$ cat src/rtl/mdu_pkg.sv
// Shared encodings for the multiply/divide unit: op codes, FSM states and
// the fixed divide latency.
package mdu_pkg;

   typedef enum logic [2:0] {
      MDU_NOP   = 3'd0,
      MDU_MULT  = 3'd1,
      MDU_MULTU = 3'd2,
      MDU_DIV   = 3'd3,
      MDU_DIVU  = 3'd4,
      MDU_MTHI  = 3'd5,
      MDU_MTLO  = 3'd6
   } mdu_op_e;

   typedef enum logic [1:0] {
      ST_IDLE = 2'd0,
      ST_MUL  = 2'd1,
      ST_DIV  = 2'd2
   } mdu_state_e;

   localparam int DIV_LAT = 33;

   // Two's-complement magnitude when the operand is treated as signed.
   function automatic logic [31:0] mag32(input logic [31:0] v, input logic is_signed);
      return (is_signed && v[31]) ? (32'd0 - v) : v;
   endfunction

endpackage

$ cat src/rtl/mdu_unit_div_core.sv
// Iterative radix-2 restoring divider for unsigned 32-bit operands.
// go loads the operands; 32 iterations later done pulses for one cycle.
module div_core
   import mdu_pkg::*;
(
   input  logic        clk,
   input  logic        rst,
   input  logic        go,
   input  logic        kill,
   input  logic [31:0] dividend,
   input  logic [31:0] divisor,
   output logic [31:0] quo,
   output logic [31:0] rem,
   output logic        done
);

   logic [31:0] dvs;
   logic [5:0]  iter;
   logic        running;
   logic [32:0] partial;
   logic [32:0] diff;

   assign partial = {rem, quo[31]};
   assign diff    = partial - {1'b0, dvs};

   // The quotient register doubles as the dividend shift register.
   always_ff @(posedge clk) begin
      if (rst) begin
         quo     <= '0;
         rem     <= '0;
         dvs     <= '0;
         iter    <= '0;
         running <= 1'b0;
         done    <= 1'b0;
      end else begin
         done <= 1'b0;
         if (kill) begin
            running <= 1'b0;
         end else if (go) begin
            quo     <= dividend;
            rem     <= '0;
            dvs     <= divisor;
            iter    <= '0;
            running <= 1'b1;
         end else if (running) begin
            if (!diff[32]) begin
               rem <= diff[31:0];
               quo <= {quo[30:0], 1'b1};
            end else begin
               rem <= partial[31:0];
               quo <= {quo[30:0], 1'b0};
            end
            iter <= iter + 6'd1;
            if (iter == 6'd31) begin
               running <= 1'b0;
               done    <= 1'b1;
            end
         end
      end
   end

endmodule

$ cat src/rtl/mdu_unit.sv
// EX-stage multiply/divide unit owning HI/LO: pipelined multiply, iterative
// divide with sign fix-up, MTHI/MTLO, and flush cancellation.
module mdu_unit
   import mdu_pkg::*;
#(
   parameter int MUL_LAT = 2
) (
   input  logic        clk,
   input  logic        rst,
   input  logic        start,
   input  logic [2:0]  op,
   input  logic [31:0] rs_val,
   input  logic [31:0] rt_val,
   input  logic        flush,
   output logic        busy,
   output logic [31:0] hi,
   output logic [31:0] lo
);

   mdu_state_e  state, state_n;
   logic [5:0]  cnt, cnt_n;
   logic [31:0] hi_n, lo_n;
   logic [31:0] op_a, op_b;
   logic        op_signed;
   logic        load_ops, load_signed, div_go;

   logic signed [32:0] a_ext, b_ext;
   logic signed [65:0] prod_full;
   logic [63:0]        prod_comb, mul_result;

   logic [31:0] div_quo, div_rem, div_lo, div_hi;
   logic        div_done, neg_q, neg_r, div_zero;

   assign busy = (state != ST_IDLE);

   always_ff @(posedge clk) begin
      if (rst) begin
         state     <= ST_IDLE;
         cnt       <= '0;
         hi        <= '0;
         lo        <= '0;
         op_a      <= '0;
         op_b      <= '0;
         op_signed <= 1'b0;
      end else begin
         state <= state_n;
         cnt   <= cnt_n;
         hi    <= hi_n;
         lo    <= lo_n;
         if (load_ops) begin
            op_a      <= rs_val;
            op_b      <= rt_val;
            op_signed <= load_signed;
         end
      end
   end

   // Extend by one bit so a single signed multiply covers MULT and MULTU.
   assign a_ext     = {op_signed & op_a[31], op_a};
   assign b_ext     = {op_signed & op_b[31], op_b};
   assign prod_full = 66'(a_ext) * 66'(b_ext);
   assign prod_comb = prod_full[63:0];

   generate
      if (MUL_LAT == 1) begin : g_mul_comb
         assign mul_result = prod_comb;
      end else begin : g_mul_pipe
         logic [63:0] stage [MUL_LAT-1];
         always_ff @(posedge clk) begin
            if (rst) begin
               for (int i = 0; i < MUL_LAT-1; i++) stage[i] <= '0;
            end else begin
               stage[0] <= prod_comb;
               for (int i = 1; i < MUL_LAT-1; i++) stage[i] <= stage[i-1];
            end
         end
         assign mul_result = stage[MUL_LAT-2];
      end
   endgenerate

   div_core u_div (
      .clk      (clk),
      .rst      (rst),
      .go       (div_go),
      .kill     (flush),
      .dividend (mag32(rs_val, op == MDU_DIV)),
      .divisor  (mag32(rt_val, op == MDU_DIV)),
      .quo      (div_quo),
      .rem      (div_rem),
      .done     (div_done)
   );

   // Remainder follows the dividend's sign; quotient negates on sign mismatch.
   assign div_zero = (op_b == 32'd0);
   assign neg_q    = op_signed & (op_a[31] ^ op_b[31]);
   assign neg_r    = op_signed & op_a[31];
   assign div_lo   = div_zero ? 32'hFFFF_FFFF : (neg_q ? (32'd0 - div_quo) : div_quo);
   assign div_hi   = div_zero ? op_a : (neg_r ? (32'd0 - div_rem) : div_rem);

   always_comb begin
      state_n     = state;
      cnt_n       = cnt;
      hi_n        = hi;
      lo_n        = lo;
      load_ops    = 1'b0;
      load_signed = 1'b0;
      div_go      = 1'b0;
      unique case (state)
         ST_IDLE: begin
            if (start && !flush) begin
               case (op)
                  MDU_MULT, MDU_MULTU: begin
                     state_n     = ST_MUL;
                     cnt_n       = '0;
                     load_ops    = 1'b1;
                     load_signed = (op == MDU_MULT);
                  end
                  MDU_DIV, MDU_DIVU: begin
                     state_n     = ST_DIV;
                     cnt_n       = '0;
                     load_ops    = 1'b1;
                     load_signed = (op == MDU_DIV);
                     div_go      = 1'b1;
                  end
                  MDU_MTHI: hi_n = rs_val;
                  MDU_MTLO: lo_n = rs_val;
                  default: ;
               endcase
            end
         end
         ST_MUL: begin
            if (flush) begin
               state_n = ST_IDLE;
            end else if (cnt == 6'(MUL_LAT-1)) begin
               {hi_n, lo_n} = mul_result;
               state_n      = ST_IDLE;
            end else begin
               cnt_n = cnt + 6'd1;
            end
         end
         ST_DIV: begin
            if (flush) begin
               state_n = ST_IDLE;
            end else if (div_done) begin
               hi_n    = div_hi;
               lo_n    = div_lo;
               state_n = ST_IDLE;
            end else begin
               cnt_n = cnt + 6'd1;
            end
         end
         default: state_n = ST_IDLE;
      endcase
   end

endmodule

$ cat config.mk
export PLATFORM = asap7
export DESIGN_NAME = mdu_unit
export DESIGN_NICKNAME = d
export VERILOG_FILES = /design/src/rtl/mdu_pkg.sv /design/src/rtl/mdu_unit_div_core.sv /design/src/rtl/mdu_unit.sv
export SDC_FILE = /design/constraint.sdc
export NUM_CORES = 2
export LEC_CHECK = 0
export BUFFER_PORTS_ARGS = -buffer_cell BUFx4_ASAP7_75t_R
export CAP_MARGIN = 20
export CORE_UTILIZATION = 55
export CORNER = TC
export CTS_CLUSTER_DIAMETER = 25
export DETAILED_ROUTE_END_ITERATION = 10
export HOLD_SLACK_MARGIN = 5.0
export PLACE_DENSITY = 0.74
export SLEW_MARGIN = 20
export SYNTH_ARGS = -nofsm -noshare
export SYNTH_HDL_FRONTEND = slang
export SYNTH_SLANG_ARGS = --single-unit
$ cat constraint.sdc
# times in ps, capacitances in fF
create_clock -name clk -period 1920 [get_ports clk]
set_input_delay 192 -clock clk [delete_from_list [all_inputs] [get_ports clk]]
set_output_delay 192 -clock clk [all_outputs]
set_load 5 [all_outputs]
# After elaboration in Yosys (flattened, before gate mapping)
# Memories as Yosys holds them, arrays and structs flattened.
# Cells that the tools add are included.
# totals
register_bits	241
ram_bits	64
input_bits	71
output_inout_bits	65
wordCells	132
memories	1
# op_classes
n_addsub	7
multipliers	1
n_eq_ne	23
muxes	60
n_bitwise	6
n_reduce_logical	21
# memory_table
name	words	word_bits	read_ports	rd_clocked_by_memory_dff	write_ports	line	rtl
g_mul_pipe.stage	1	64	1	0	1	mdu_unit.sv:68	logic [63:0] stage [MUL_LAT-1];
# op_table
operator	n
32-bit 2-to-1 mux	23
32-bit one-hot mux with 3 select lines	2
1-bit by 32-bit subtractor with 32-bit output (first input constant)	4
33-bit by 33-bit multiplier with 64-bit output	1
64-bit 2-to-1 mux	1
64-bit OR reduction	1
6-bit 2-to-1 mux	8
33-bit by 32-bit subtractor with 33-bit output	1
32-bit logical NOT	1
7-bit AND reduction	3
6-bit one-hot mux with 3 select lines	1
1-bit 2-to-1 mux	17
2-bit inequality test (second input constant)	7
6-bit by 1-bit adder with 6-bit output (second input constant)	2
2-bit 2-to-1 mux	5
3-bit == test (second input constant)	3
4-bit OR reduction	2
3-bit by 2-bit == test with 1-bit output (second input constant)	2
6-bit by 1-bit == test with 1-bit output (second input constant)	1
6-bit by 5-bit == test with 1-bit output (second input constant)	1
2-bit by 1-bit inequality test with 1-bit output (second input constant)	3
2-bit one-hot mux with 3 select lines	1
2-bit OR reduction	3
2-bit one-hot mux with 2 select lines	1
other kinds (17)	24

# Longest topological paths before layout
# depth
ltp_word	7
depth_mapped	33
mapped_depth_nobuf	30

# Hierarchy
# From an unflattened synthesis, not the netlist that was laid out.
# hier_totals
cells_unflattened	7464
area_unflattened_um2	815.926
# by_module_without_submodules
module	n_inst	cells_per_inst	area_each_um2	seq_area_each_um2
mdu_unit	1	6705	717.496	58.612
div_core	1	759	98.430	30.326

# Worst setup path before layout
# Ideal clock, no wire load.
# synth_path
kind	register to register
from	reg op_a[31]
to	mem g_mul_pipe.stage[0][56]
setup_ps	17.1
arrival_ps	1156.7
required_ps	1902.9
path_slack_ps	746.1
path_stages_with_launch	32
path_buffers	5
period_less_slack_ps	1173.9
cell_sequence	DFFHQNx1 -> BUFx2 -> BUFx2 -> BUFx2 -> BUFx2 -> NOR2x1 -> FAx1 -> INVx1 -> MAJx2 -> BUFx2 -> INVx1 -> OR3x1 -> OA21x2 -> XNOR2x2 -> INVx1 -> FAx1 -> INVx1 -> FAx1 -> INVx1 -> FAx1 -> INVx1 -> FAx1 -> XOR2x2 -> AND2x2 -> INVx1 -> OR3x1 -> OA211x2 -> OA21x2 -> OA21x2 -> OA21x2 -> XNOR2x2 -> AND2x2
# synth_via
elab_chain_len	3
# synth_rtl
item	line	rtl
from (decl)	mdu_unit.sv:23	logic [31:0] op_a, op_b;
from (signal assigned)	mdu_unit.sv:51	op_a <= rs_val;
1-bit AND	mdu_unit.sv:59	assign a_ext = {op_signed & op_a[31], op_a};
33-bit by 33-bit multiplier with 64-bit output (*)	mdu_unit.sv:61	assign prod_full = 66'(a_ext) * 66'(b_ext);
64-bit 2-to-1 mux (no source line) (*)	n/a	
to (decl)	mdu_unit.sv:68	
# Mark *: on every way between the ends. The rest lies on a longest branch, timed or not.

# Worst setup path after layout
# layout_path
from	reg op_b[4]
to	mem g_mul_pipe.stage[0][49]
# layout_via
elab_chain_len	2
# layout_rtl
item	line	rtl
from (decl)	mdu_unit.sv:23	
from (signal assigned)	mdu_unit.sv:52	op_b <= rt_val;
33-bit by 33-bit multiplier with 64-bit output	mdu_unit.sv:61	
64-bit 2-to-1 mux (no source line)	n/a	
# No other way between the ends.

==> metrics.yaml <==
setup_path:
  cp_num_buf_inv: 9
  worstPathArrival_ps: 1306
  crit_required_ps: 1990
  r2r_cells: 29
  r2r_slack_ps: 684
  startpoint: "op_b[4]"
  r2r_start: "op_b[4]"
  crit_type: "flip-flop to flip-flop"
  worst-path-max-fanout: 20
  cp-end-kind: "flip-flop"
  critPathLaunchType: "flip-flop"
  slowest_delay_ps: 108
  path_depth: 29
  cp-endpoint: "g_mul_pipe.stage[0][49]"
  reg2reg_to: "g_mul_pipe.stage[0][49]"
  slowest_stage: "DFFHQNx2"
  worst_path_dominant_cell_family: "adder cells"
floorplanning:
  ios: 136
  core-area_mm2: 0.00148
  die_w_um: 40.6
  die_h_um: 40.6
  std_cell_rows: 142
  die_area_mm2: 0.00165
  initial_utilization_pct: 55.5
yosys:
  synth.area.top_cells: "FAx1, NOR2x1, DFFHQNx1, INVx1, XNOR2x2"
  synth_top_area_share_pct: 25.4
  yosysTopAreaCell: "FAx1"
  avgSynthCellArea_um2: 0.109
  ys_warn_count: 1
  ys_seq_elements: 305
  synth_cell_types: 35
  seq_area_frac_synth_pct: 10.8
  netlist_area_um2: 822
  synth.most_common_cell: "INVx1"
  synth_ff_type: "DFFHQNx1"
  synth_commonest_cells: "INVx1, NOR2x1, FAx1, BUFx2, XNOR2x2"
  synthCells: 7554
  synth_fp_nets: 8646
  async_flop_share_pct: 0
sta:
  relSlewSlack_pct: 12.7
  hold_ws_ps: 65.3
  tightest_slew_ps: 280
  hold_violations: 0
  final.setup_skew_ps: 10.4
  grt_setup_unrepaired: "no"
  setup_violations: 0
  fin_crit_ps: 1236
  slew_violations: 0
  tns_ps: 0
  fin_crit_sh_pct: 64.4
  max_clock_freq_ghz: 0.809
cells_and_area:
  syn_to_final_growth_pct: 1.06
  fillCellCount: 7619
  drive_gt1_share_pct: 25.8
  n_antenna_cell: 0
  seqCellArea_um2: 89.9
  finalInstanceArea_um2: 830
  finalNonFillerCells: 7712
  num-nets-final: 8436
  multiInputGateArea_um2: 612
hold_path:
  hold_class: "flip-flop to flip-flop"
pwr:
  power_density_mw_per_mm2: 933
  vdd_ir_drop_max_mv: 0.853
  p_leak_nw: 821
clocking:
  cts_hold_buf: 0
  postCtsSetupRepairBufs: 0
  h-tree-depth: 1
  clock-sinks: 305
  cts-resized-gates: 0
  cts_tree: "built"
  clk_pin_slew_ps: 21
  cts_made_buffers: 19
  clock-root-buffer: "BUFx8"
  ctsLongestPathBuffers: 3
  clock_latency_ps: 91
placement:
  post_dp_cell_area_um2: 821
  placed_cells: 7678
  place.gp.congestion: 0.629
  dpl.hpwl_um: 15800
  numPortBuffers: 135
drt:
  drt_iter0_markers: 1515
  drc_errors: 0
  vias: 57900
  wl_um: 19900
  antenna_left: 0
  drt_pass1_iterations: 6
  drt-wirelength-per-cell_um: 2.58
  via_per_inst: 7.50
global_routing:
  grt_max_degree: 120
  grt_pass1_wl_um: 30500
  grt_pass1_vias: 54700
  grt_overflow: 0
  track_usage_pct: 14.5
run_status:
  status: "finished clean"
flow_run:
  drv_cap: 0
-- registers in the layout, summed over array words and instances (netlist names) --
signal	flops
cnt	6
g_mul_pipe.stage	64
hi	32
lo	32
op_a	32
op_b	32
op_signed	1
state	2
u_div.done	1
u_div.dvs	32
u_div.iter	6
u_div.quo	32
u_div.rem	32
u_div.running	1
-- worst min-delay path by stage --
stage,startpoint,endpoint,slack (ps),cells after the start
2_1_floorplan,u_div.iter[5],u_div.done,62,1
3_3_place_gp,u_div.iter[5],u_div.done,64,1
3_5_place_dp,u_div.iter[5],u_div.done,66,1
4_1_cts,u_div.iter[5],u_div.done,66,1
5_1_grt,u_div.iter[5],u_div.done,66,1
6_report,u_div.iter[5],u_div.done,65,1
-- cells in the final DEF (no fill, tap or decap), drive strengths merged, types with 174 or more instances in the layout --
cell type,n
OA211,177
XOR2,221
BUF,248
NAND2,303
NOR2,1130
INV,1997
OA21,174
XNOR2,374
OR2,180
AO21,208
AND2,239
FA,1021
DFFHQN,305
-- logic make-up (layout without fill, tap and decap cells) --
kind of cell	after synthesis	count (layout)	synth area share [%]
DFF	305	305	10.8
and+or+nand+nor	2179	2179	23.4
adders and majority gates	1178	1178	27.9
buffers and inverters	2445	2247	14.6
AOI/OAI and AO/OA	852	852	11.7
xor gates and xnor gates	595	595	11.6
-- per-stage QoR --
| stage | setup WS, ps | power (mW) | utilization [%] |
|---|---|---|---|
| floorplan | 746 | 0.568 | - |
| global placement | 710 | 0.618 | 55.5 |
| detailed placement | 698 | 0.621 | 55.5 |
| CTS | 702 | 0.771 | 56.1 |
| global route | 644 | 0.794 | 56.1 |
| finish | 684 | 0.774 | 56.1 |
-- area by class of cell --
class	count	share of cell area, %
Clock buffer	27	0.880
Sequential cell	305	10.8
Multi-Input combinational cell	4804	73.8
Tap cell	356	1.25
Inverter	1993	10.5
Clock inverter	6	0.139
Timing Repair Buffer	221	2.62
-- routing by layer --
| layer | share of wire [%] | wire, µm | vias up | global-route usage [%] |
|---|---|---|---|---|
| M6 | 0.030 | 6 | 0 | 0 |
| M1 | - | - | 19600 | - |
| M5 | 2.5 | 488 | 4 | 2.02 |
| M3 | 50 | 10000 | 4700 | 30.5 |
| M4 | 16 | 3220 | 271 | 4.13 |
| M7 | 0 | 0 | - | 0 |
| M2 | 31 | 6130 | 33300 | 33.6 |
-- power by group --
part	switching (mW)	leakage [nW]	internal, mW
combinational	0.225	738	0.156
clock	0.0746	12.4	0.0827
sequential	0.0248	70.9	0.211
total	0.324	821	0.450
No activity file was read; power rests on OpenSTA's default activity.
